===== config.mk =====
export PLATFORM = ihp-sg13g2
export DESIGN_NAME = trap_unit
export DESIGN_NICKNAME = d
export VERILOG_FILES = /design/src/rtl/trap_pkg.sv /design/src/rtl/trap_unit.sv
export SDC_FILE = /design/constraint.sdc
export NUM_CORES = 1
export LEC_CHECK = 0
export BUFFER_PORTS_ARGS = -buffer_cell sg13g2_buf_2
export CORE_ASPECT_RATIO = 0.7
export CORE_UTILIZATION = 55
export CTS_BUF_LIST = sg13g2_buf_4 sg13g2_buf_8
export DETAILED_ROUTE_END_ITERATION = 10
export PLACE_DENSITY = 0.95
export SETUP_SLACK_MARGIN = 0.15
export SKIP_CTS_REPAIR_TIMING = 1
export SYNTH_ARGS = -nofsm -noshare
export SYNTH_HDL_FRONTEND = slang
export SYNTH_SLANG_ARGS = --single-unit

===== constraint.sdc =====
create_clock -name clk -period 4.2 [get_ports clk]
set_clock_uncertainty 0.2 [all_clocks]
set_input_delay 0.84 -clock clk [delete_from_list [all_inputs] [get_ports clk]]
set_output_delay 0.84 -clock clk [all_outputs]
set_load 0.02 [all_outputs]

===== src/rtl/trap_pkg.sv =====
// trap_pkg: shared definitions for the trap (exception) controller.
//   state_t              controller FSM states
//   CAUSE_ILLEGAL        cause code for an illegal instruction
//   CAUSE_ECALL          cause code for an environment call
//   DEFAULT_TRAP_VECTOR  default handler entry address
package trap_pkg;

  typedef enum logic [2:0] {
    ST_RUN,
    ST_ENTER,
    ST_HANDLER,
    ST_RETURN,
    ST_HALT
  } state_t;

  localparam logic [3:0]  CAUSE_ILLEGAL       = 4'd2;
  localparam logic [3:0]  CAUSE_ECALL         = 4'd11;
  localparam int unsigned DEFAULT_TRAP_VECTOR = 96;

endpackage


===== src/rtl/trap_unit.sv =====
// trap_unit: exception controller beside decode. It captures the faulting PC
// and cause, pulses a one-cycle redirect to the handler vector, tracks handler
// occupancy, returns to epc+4 on MRET and halts on a fault inside the handler.
//
// Optional feature: define TRAP_ECALL_EN to make ECALL trap (cause 11) and to
// make an ECALL inside the handler a double fault. Without it, ecall is ignored.
//
// Ports:
//   clk          clock, all state on rising edge
//   rst_n        synchronous reset, active-low
//   instr_valid  decode holds a real instruction
//   pc           PC of the instruction in decode
//   invalid      illegal opcode flag
//   ecall        decoded ECALL
//   mret         decoded MRET
//   redirect     one-cycle pulse to load redirect_pc and flush IF/ID
//   redirect_pc  redirect target (zero when redirect is low)
//   epc          saved faulting PC
//   cause        trap cause
//   in_handler   handler executing
//   halted       double fault, sticky until reset
//   trap_count   traps taken, saturating
module trap_unit
  import trap_pkg::*;
#(
  parameter int unsigned XLEN = 32,
  parameter logic [XLEN-1:0] TRAP_VECTOR = XLEN'(DEFAULT_TRAP_VECTOR),
  parameter int unsigned CNT_W = 8
) (
  input  logic             clk,
  input  logic             rst_n,
  input  logic             instr_valid,
  input  logic [XLEN-1:0]  pc,
  input  logic             invalid,
  input  logic             ecall,
  input  logic             mret,
  output logic             redirect,
  output logic [XLEN-1:0]  redirect_pc,
  output logic [XLEN-1:0]  epc,
  output logic [3:0]       cause,
  output logic             in_handler,
  output logic             halted,
  output logic [CNT_W-1:0] trap_count
);

  state_t     state;
  logic       take_trap;
  logic [3:0] trap_cause;
  logic       double_fault;

  // Trap qualification; invalid outranks ecall when both are flagged.
  always_comb begin
    take_trap    = instr_valid & invalid;
    trap_cause   = CAUSE_ILLEGAL;
    double_fault = instr_valid & invalid;
`ifdef TRAP_ECALL_EN
    if (instr_valid & ecall & ~invalid) begin
      take_trap  = 1'b1;
      trap_cause = CAUSE_ECALL;
    end
    double_fault = instr_valid & (invalid | ecall);
`endif
  end

`ifndef TRAP_ECALL_EN
  logic unused_ecall;
  assign unused_ecall = ecall;
`endif

  // Outputs are registered on the transition edge so that redirect, the
  // captured epc/cause and in_handler all appear together one cycle after
  // the triggering instruction. ENTER/RETURN are the redirect cycles, in
  // which decode holds a flushed instruction and inputs are ignored.
  always_ff @(posedge clk) begin
    if (!rst_n) begin
      state       <= ST_RUN;
      redirect    <= 1'b0;
      redirect_pc <= '0;
      epc         <= '0;
      cause       <= '0;
      in_handler  <= 1'b0;
      halted      <= 1'b0;
      trap_count  <= '0;
    end else begin
      redirect    <= 1'b0;
      redirect_pc <= '0;
      unique case (state)
        ST_RUN: begin
          if (take_trap) begin
            epc         <= pc;
            cause       <= trap_cause;
            if (trap_count != {CNT_W{1'b1}})
              trap_count <= trap_count + CNT_W'(1);
            redirect    <= 1'b1;
            redirect_pc <= TRAP_VECTOR;
            in_handler  <= 1'b1;
            state       <= ST_ENTER;
          end
        end
        ST_ENTER: state <= ST_HANDLER;
        ST_HANDLER: begin
          if (double_fault) begin
            halted <= 1'b1;
            state  <= ST_HALT;
          end else if (instr_valid & mret) begin
            redirect    <= 1'b1;
            redirect_pc <= epc + XLEN'(4);
            in_handler  <= 1'b0;
            state       <= ST_RETURN;
          end
        end
        ST_RETURN: state <= ST_RUN;
        ST_HALT:   state <= ST_HALT;
        default:   state <= ST_RUN;
      endcase
    end
  end

endmodule

==> results.md, run 1 <==
- Core area: 11,180 um2
- Clock network power share: 0.293
- Switching Share: 0.1563
- Sequential power share: 0.654
- Skew-Pair Late Insertion Delay: 340 ps
- WL Metal2: 6858 um
- Slowest stage cell, crit path: nor4_2
- Via-to-Cell Ratio: 5.011
- Mapped cell area: 6410 um2
- RePlAce Congestion: 0.5347
- Main combinational cell family by area after synthesis: simple AND/OR/NAND/NOR gates
- Worst slew pin tran: 409.5 ps
- # DRC: 0
- Compound-Gate Fraction of Synth Area: 0.06425
- Max IR drop VDD: 1.869 mV
- Setup TNS: 0 ps
- Grt total ovfl: 0
- Initial Utilization: 0.5732
- Drt pass-1 iters: 4
- Die Wd: 164.0 um
- R2R cell count: 6
- Height of the die: 125.3 um
- Post-layout util: 0.7498
- Final setup margin: 2148 ps
- Sequential fraction of the synthesis area: 0.6037
- Total track usage: 0.08570
- Metal3 Wirelength: 5791 um
- Post-route total power: 1.614 mW
- Pwr/cell area: 192.4 nW/um2
- Commonest cells post-synth: dfrbpq_1 (79), nand2_1 (75), a21oi_1 (39), nor2_1 (39), xor2_1 (26)
- Final Cell Area: 8386 um2
- Pre-CTS setup slack: 1922 ps
- Total of max-cap violations: 0
- Critical Path End Type: flop
- Metal4 WL: 138 um
- # IOs: 117
- Vias in the first global route: 3,006
- Fraction of layout cells with a size suffix above 1: 0.2298
- Crit-path cells: nand4_1 -> nor4_2 -> buf_1 -> nand3_1 -> or3_1 -> a21oi_1
- Yosys top cell by area: dfrbpq_1
- Switching Power: 0.2522 mW
- # port buffers: 112
- Setup violators final: 0
- Final hold violation count: 0
- First-pass GRT wire length: 19,620 um
- Worst R2R Start: epc[2]$_SDFFE_PN0P_
- Pleak: 219.2 nW
- First DRT Iteration DRCs: 109
- Post-route ant nets: 0
- Unrepaired setup endpoints after global routing: false
- Hold WC Path Type: reg -> reg
- Vias: 2,856
- Yosys top cell area share: 0.6037
- CP endpoint: redirect_pc[27]$_SDFF_PN0_
- Syn_area_per_cell: 17.86 um2
- Combinational power share: 0.053
- Area Overhead vs Synth: 30.82%
- CTS Sinks: 79
- Antenna violations before repair: 0
- WP data required: 4210 ps
- Flop-to-flop setup slack: 2150 ps
- CTS max path bufs: 2
- Max-fanout violation count: 1
- Outcome: finished with violations
- Post-synth cell types: 30
- N_diodes: 0
- CTS tree: done
- CTS Buf Count: 17
- N_taps: 0
- Nets@finish: 609
- Max-slew headroom at the worst pin: 0.8367
- Internal power: 1.361 mW
- H-tree levels: 4
- Total number of yosys warnings: 1
- Multiplexer share of the synthesized area: 0.002830
- DP HPWL: 10,380 um
- Crit-path max FO: 8
- Startpoint Class: flop
- Fmax: 0.4874 GHz
- Flops & latches, synth: 79
- Area after DPL: 7989 um2
- WL final: 12,790 um
- Top FF cell, synth: dfrbpq_1
- Simple-gate share of the synthesized area: 0.2148
- WL/cell: 22.44 um
- Cell count after synthesis: 359
- Max-slew violation count: 0
- Most frequent cell after synthesis: dfrbpq_1
- XOR/XNOR Fraction of Synth Area: 0.07472
- Die ar.: 20,560 um2
- Reg clk slew, reported paths: 30 ps
- Tcrit/Tclk final: 0.4885
- Crit-path max cell delay: 440 ps
- Start point of the critical path: epc[2]$_SDFFE_PN0P_
- Critical path data arrival time: 2060 ps
- CTS root buf: buf_4
- Failing checks: fanout limit
- Largest net degree at the start of global routing: 17
- Crit Reg-Reg Endpoint: redirect_pc[27]$_SDFF_PN0_
- Minimum clock period: 2052 ps
- WS Path Type: reg -> reg
- Ranking of synthesized cells by area: dfrbpq_1 (60%), nand2_1 (8.5%), xor2_1 (5.9%)
- Placement Rows: 23
[power groups by stage]
stage / logic [mW] / registers (mW) / clock network, mW
6_report: 0.0852 / 1.06 / 0.473
5_1_grt: 0.0947 / 1.06 / 0.510
4_1_cts: 0.0839 / 1.06 / 0.483
3_5_place_dp: 0.0836 / 1.07 / 0
3_3_place_gp: 0.0814 / 1.06 / 0
2_1_floorplan: 0.0383 / 1.07 / 0
[cell families after synthesis]
kind of cell,Yosys count
simple gates,167
flops,79
buf+inv,32
compound gates,45
mux,1
other cells,2
xor+xnor,33
[critical path, delay by kind of cell (launching register included)]
kind / cells / cell delay (ps)
and+or+nand+nor: 4 / 1130
AOI/OAI and AO/OA: 1 / 80
DFF: 1 / 250
buffers and inverters: 1 / 260
[placed cells by master (no fill, tap or decap), types with 2 or more instances in the layout]
cell	count
a21oi_1	39
and2_1	4
and3_1	2
buf_1	23
buf_2	112
buf_8	16
dfrbpq_1	79
inv_1	11
nand2_1	75
nand2b_1	2
nand3_1	14
nand3b_1	2
nand4_1	13
nor2_1	39
nor2b_1	4
nor3_1	5
o21ai_1	5
or2_1	2
tiehi	79
tielo	3
xnor2_1	7
xor2_1	26
[flip-flops by register name, indices dropped and copies added, names as in the netlist]
| signal | count |
|---|---|
| trap_count | 8 |
| cause | 1 |
| redirect | 1 |
| epc | 32 |
| halted | 1 |
| redirect_pc | 32 |
| in_handler | 1 |
| state | 3 |
[layout make-up]
cell class | count | area, um2
sequential | 79 | 3870
fill | 506 | 2798
multi-input combinational | 246 | 2286
timing repair buffer | 135 | 1183
tie | 82 | 595.1
clock buffer | 17 | 391.9
inverter | 10 | 54.43
clock inverter | 1 | 5.443
[through the flow]
step / cells / hold slack [ps]
6_report: 570 / 82.19
4_1_cts: 570 / 85.27
2_1_floorplan: 439 / 71.35
5_1_grt: 570 / 96.22
3_5_place_dp: 552 / 75.07
3_3_place_gp: 552 / 68.71
[worst min-delay path by stage]
| stage | endpoint | depth (start not counted) | from | slack [ps] |
|---|---|---|---|---|
| 2_1_floorplan | state[1]$_SDFFE_PN0P_ | 1 | state[2]$_SDFFE_PN0P_ | 70 |
| 3_3_place_gp | redirect_pc[1]$_SDFF_PN0_ | 2 | epc[1]$_SDFFE_PN0P_ | 70 |
| 3_5_place_dp | redirect_pc[1]$_SDFF_PN0_ | 2 | epc[1]$_SDFFE_PN0P_ | 80 |
| 4_1_cts | redirect_pc[1]$_SDFF_PN0_ | 2 | epc[1]$_SDFFE_PN0P_ | 90 |
| 5_1_grt | redirect_pc[1]$_SDFF_PN0_ | 2 | epc[1]$_SDFFE_PN0P_ | 100 |
| 6_report | redirect_pc[1]$_SDFF_PN0_ | 2 | epc[1]$_SDFFE_PN0P_ | 80 |
[metal layers]
metal / up-vias / track usage / share of wire
Metal1: 1575 / - / -
Metal2: 1252 / 0.2109 / 0.54
Metal3: 29 / 0.1391 / 0.45
Metal4: 0 / 0 / 0.011
Metal5: - / 0 / 0
No activity file was read; power rests on OpenSTA's default activity.
==> inputs of run 2 (changes only) <==
--- a/config.mk
+++ b/config.mk
@@ -7,10 +7,10 @@
 export LEC_CHECK = 0
 export BUFFER_PORTS_ARGS = -buffer_cell sg13g2_buf_2
 export CORE_ASPECT_RATIO = 0.7
-export CORE_UTILIZATION = 55
+export CORE_UTILIZATION = 48
 export CTS_BUF_LIST = sg13g2_buf_4 sg13g2_buf_8
 export DETAILED_ROUTE_END_ITERATION = 10
-export PLACE_DENSITY = 0.95
+export PLACE_DENSITY = 0.89
 export SETUP_SLACK_MARGIN = 0.15
 export SKIP_CTS_REPAIR_TIMING = 1
 export SYNTH_ARGS = -nofsm -noshare
==> constraint.sdc (replaced) <==
create_clock -name clk -period 1.8 [get_ports clk]
set_clock_uncertainty 0.2 [all_clocks]
set_input_delay 0.36 -clock clk [delete_from_list [all_inputs] [get_ports clk]]
set_output_delay 0.36 -clock clk [all_outputs]
set_load 0.02 [all_outputs]
==> results.md, run 2 (same netlist as run 1, synthesis figures left out) <==
- Outcome: finished with violations
- Failing checks: fanout limit
- Total of max-cap violations: 0
- Hold WC Path Type: in -> reg
- Metal4 WL: 165 um
- Switching Power: 0.6022 mW
- Slowest stage cell, crit path: dfrbpq_1
- First DRT Iteration DRCs: 149
- CTS tree: done
- WL/cell: 22.91 um
- Grt total ovfl: 0
- CTS Buf Count: 17
- Placement Rows: 25
- Vias: 2,949
- Worst slew pin tran: 282.5 ps
- Antenna violations before repair: 0
- Flop-to-flop setup slack: 220 ps
- Via-to-Cell Ratio: 4.923
- Post-route total power: 3.806 mW
- Max-slew violation count: 0
- Metal3 Wirelength: 5820 um
- Top flop regs: epc (32), redirect_pc (32), trap_count (8)
- H-tree levels: 4
- CTS max path bufs: 2
- Initial Utilization: 0.4924
- Pleak: 316.9 nW
- End of the worst hold path: epc[25]$_SDFFE_PN0P_
- Crit Reg-Reg Endpoint: redirect_pc[25]$_SDFF_PN0_
- Die Wd: 173.1 um
- # DRC: 0
- Minimum clock period: 1582 ps
- RePlAce Congestion: 0.5424
- First-pass GRT wire length: 20,420 um
- Most frequent cells in the layout: buf_2 (117), dfrbpq_1 (79), tiehi (79)
- Drt pass-1 iters: 4
- Pwr/cell area: 430.8 nW/um2
- WL Metal2: 7735 um
- Nets@finish: 638
- Hold wc startpoint: pc[25]
- Setup TNS: 0 ps
- Area Overhead vs Synth: 37.81%
- Die ar.: 22,800 um2
- Vias in the first global route: 3,000
- Max IR drop VDD: 9.557 mV
- N_taps: 0
- Max-fanout violation count: 1
- Core area: 13,020 um2
- Fmax: 0.6323 GHz
- Unrepaired setup endpoints after global routing: false
- Largest net degree at the start of global routing: 17
- Setup violators final: 0
- Fraction of layout cells with a size suffix above 1: 0.2337
- Total track usage: 0.07996
- CTS root buf: buf_4
- Internal power: 3.204 mW
- Post-route ant nets: 0
- Switching Share: 0.1582
- Tcrit/Tclk final: 0.8786
- Startpoint Class: flop
- Crit-path cells: nand4_1 -> nor4_2 -> buf_4 -> nand3_1 -> buf_1 -> xor2_1 -> nor2_1
- N_diodes: 0
- Crit-path max FO: 8
- Clock network power share: 0.291
- # port buffers: 112
- Crit-path max cell delay: 250 ps
- # IOs: 117
- WP data required: 1800 ps
- Most common cell after layout, fill and taps aside: buf_2
- DP HPWL: 10,860 um
- R2R cell count: 7
- Max-slew headroom at the worst pin: 0.8873
- WL final: 13,720 um
- Hold Path Depth: 3
- Sequential power share: 0.647
- Skew-Pair Late Insertion Delay: 330 ps
- Reg clk slew, reported paths: 30 ps
- Worst R2R Start: epc[13]$_SDFFE_PN0P_
- Critical Path End Type: flop
- Critical path data arrival time: 1580 ps
- Final hold violation count: 0
- CTS Sinks: 79
- Height of the die: 131.7 um
- WS Path Type: reg -> reg
- Combinational power share: 0.062
[run 2: cell types whose count changed in the layout (fill, tap and decap cells not counted)]
cell / previous run / this run
dlygate4sd3_1: 0 / 21
buf_2: 112 / 117
buf_4: 1 / 3
buf_8: 16 / 17
nor3_1: 5 / 4
nor3_2: 0 / 1
[run 2: metrics by stage]
stage / util / hold WS [ps] / worst slack, ps / area (um2) / std cells
after detailed placement: 0.6188 / 82.41 / 129.2 / 8056 / 557
after floorplan: - / 71.35 / 311.4 / 6991 / 439
after global placement: 0.6188 / 67.14 / 216.2 / 8056 / 557
after CTS: 0.6493 / -16.66 / 195.3 / 8453 / 575
after global routing: 0.6786 / 1.091 / 134.5 / 8834 / 599
final: 0.6786 / 13.45 / 218.4 / 8834 / 599
[run 2: worst max-delay path, delay by kind of cell (launching register included)]
family | cells | cell delay (ps)
xor+xnor | 1 | 90
buf+inv | 2 | 280
flops | 1 | 250
simple gates | 4 | 620
[run 2: worst max path at each step]
stage,from,end,slack [ps]
floorplan,epc[3]$_SDFFE_PN0P_,redirect_pc[27]$_SDFF_PN0_,310
global placement,invalid,epc[31]$_SDFFE_PN0P_,220
detailed placement,invalid,trap_count[4]$_SDFFE_PN0P_,130
CTS,epc[8]$_SDFFE_PN0P_,redirect_pc[20]$_SDFF_PN0_,200
global route,epc[2]$_SDFFE_PN0P_,redirect_pc[30]$_SDFF_PN0_,130
finish,epc[13]$_SDFFE_PN0P_,redirect_pc[25]$_SDFF_PN0_,220
[run 2: power by group through the flow]
stage	logic (mW)	registers, mW	clock network (mW)
after CTS	0.203	2.46	1.14
after global placement	0.196	2.48	0
after global routing	0.258	2.47	1.20
final	0.235	2.46	1.11
after floorplan	0.0893	2.50	0
after detailed placement	0.202	2.49	0
[run 2: cell type report]
class	count	area, um2
repair buffers	164	1624
flip-flops and latches	79	3870
clock inverters	1	5.443
multi-input cells	246	2293
tie cells	82	595.1
clock buffers	17	391.9
inverters	10	54.43
fillers	620	4184
[run 2: layer usage]
| layer | GRT usage | up-vias | part of all wire |
|---|---|---|---|
| Metal4 | 0 | 0 | 0.012 |
| Metal3 | 0.1228 | 47 | 0.42 |
| Metal1 | - | 1630 | - |
| Metal5 | 0 | - | 0 |
| Metal2 | 0.2078 | 1272 | 0.56 |
==> inputs of run 3 (changes only) <==
--- a/config.mk
+++ b/config.mk
@@ -6,8 +6,10 @@
 export NUM_CORES = 1
 export LEC_CHECK = 0
 export BUFFER_PORTS_ARGS = -buffer_cell sg13g2_buf_2
+export CELL_PAD_IN_SITES_DETAIL_PLACEMENT = 2
+export CELL_PAD_IN_SITES_GLOBAL_PLACEMENT = 2
 export CORE_ASPECT_RATIO = 0.7
-export CORE_UTILIZATION = 48
+export CORE_UTILIZATION = 31
 export CTS_BUF_LIST = sg13g2_buf_4 sg13g2_buf_8
 export DETAILED_ROUTE_END_ITERATION = 10
 export PLACE_DENSITY = 0.89
==> results.md, run 3 (same netlist as run 1, synthesis figures left out) <==
- Hold Path Depth: 2
- CTS max path bufs: 2
- Height of the die: 155.3 um
- R2R cell count: 8
- Nets@finish: 622
- Startpoint Class: flop
- Post-Layout Cell Count: 583
- Max IR drop VDD: 4.239 mV
- Hold WC Path Type: reg -> reg
- Initial Utilization: 0.3192
- WP data required: 1700 ps
- Max-slew headroom at the worst pin: 0.8754
- Most common cell after layout, fill and taps aside: buf_2
- Antenna violations before repair: 0
- Tcrit/Tclk final: 0.8692
- Final hold violation count: 0
- Crit-path max FO: 8
- Metal4 WL: 113 um
- Metal3 Wirelength: 6556 um
- CTS Buf Count: 17
- First DRT Iteration DRCs: 168
- Vias in the first global route: 3,322
- Pleak: 744.5 nW
- Reg clk slew, reported paths: 30 ps
- Minimum clock period: 1564 ps
- N_diodes: 0
- Failing checks: fanout limit
- WL final: 15,870 um
- Most frequent cells in the layout: buf_2 (119), tiehi (79), nand2_1 (75)
- N_taps: 0
- H-tree levels: 4
- Die Wd: 206.9 um
- Grt total ovfl: 0
- Max-fanout violation count: 1
- Max-slew violation count: 0
- Critical Path End Type: flop
- Final Cell Area: 8539 um2
- # DRC: 0
- Setup violators final: 0
- WL Metal2: 9196 um
- CTS tree: done
- WS Path Type: reg -> reg
- WL/cell: 27.21 um
- Die ar.: 32,130 um2
- CTS Sinks: 79
- Fmax: 0.6392 GHz
- Dpl cells: 558
- Setup TNS: 0 ps
- First-pass GRT wire length: 24,260 um
- Area Overhead vs Synth: 33.20%
- CTS root buf: buf_8
- Worst slew pin tran: 312.3 ps
- Core area: 20,080 um2
- Pwr/cell area: 447.2 nW/um2
- Top flop regs: epc (32), redirect_pc (32), trap_count (8)
- Largest net degree at the start of global routing: 17
- Area after DPL: 8050 um2
- Outcome: finished with violations
- Skew-Pair Late Insertion Delay: 230 ps
- RePlAce Congestion: 0.5181
- DP HPWL: 12,940 um
- Layout fillers: 1,349
- Post-route ant nets: 0
- Hold wc startpoint: epc[1]$_SDFFE_PN0P_
- Drt pass-1 iters: 4
- Vias: 2,949
- Worst R2R Start: epc[8]$_SDFFE_PN0P_
- Hold slack final: 84.89 ps
- Via-to-Cell Ratio: 5.058
- Total of max-cap violations: 0
- # IOs: 117
- Fraction of layout cells with a size suffix above 1: 0.2556
- Total track usage: 0.06812
- # port buffers: 112
- Critical path data arrival time: 1470 ps
- Unrepaired setup endpoints after global routing: false
- Start point of the critical path: epc[8]$_SDFFE_PN0P_
- Placement Rows: 31
## run 3: critical path, stage by stage (launching register included)
cell and delay (ps):
dfrbpq_1 230, nand4_1 110, buf_2 120, nor4_2 130
buf_2 120, buf_4 120, nand3_1 150, or3_1 190
a21oi_1 80
## run 3: worst paths after layout
kind                                                   end  slack, ps
worst min register to register   redirect_pc[1]$_SDFF_PN0_         80
worst min-delay path             redirect_pc[1]$_SDFF_PN0_         80
worst max register to register  redirect_pc[27]$_SDFF_PN0_        240
worst max-delay path            redirect_pc[27]$_SDFF_PN0_        240
## run 3: report_power, final
part           total (mW)  switching (mW)  internal [mW]
Clock                1.14           0.453          0.688
Combinational       0.210           0.130         0.0792
Sequential           2.47          0.0330           2.44
Total                3.82           0.616           3.20
## run 3: area by class of cell
cell class,instances,area (um2),share of cell area
Inverter,10,54.43,0.006375
Tie cell,82,595.1,0.06970
Sequential cell,79,3885,0.4550
Timing Repair Buffer,148,1312,0.1536
Clock buffer,17,401.0,0.04696
Clock inverter,1,5.443,0.0006375
Multi-Input combinational cell,246,2286,0.2677
## run 3: per-stage QoR
stage / util / setup slack, ps / power [mW]
after floorplan: - / 311.4 / 2.591
after global placement: 0.4009 / 164.9 / 2.686
after detailed placement: 0.4009 / 39.71 / 2.696
after CTS: 0.4212 / 63.36 / 3.848
after global routing: 0.4252 / 132.5 / 3.947
final: 0.4252 / 235.5 / 3.819
## run 3: per-layer routing
metal | GRT usage | up-vias | part of all wire
Metal1 | - | 1602 | -
Metal2 | 0.1785 | 1326 | 0.58
Metal3 | 0.1023 | 21 | 0.41
Metal4 | 0 | 0 | 0.0071
Metal5 | 0 | - | 0
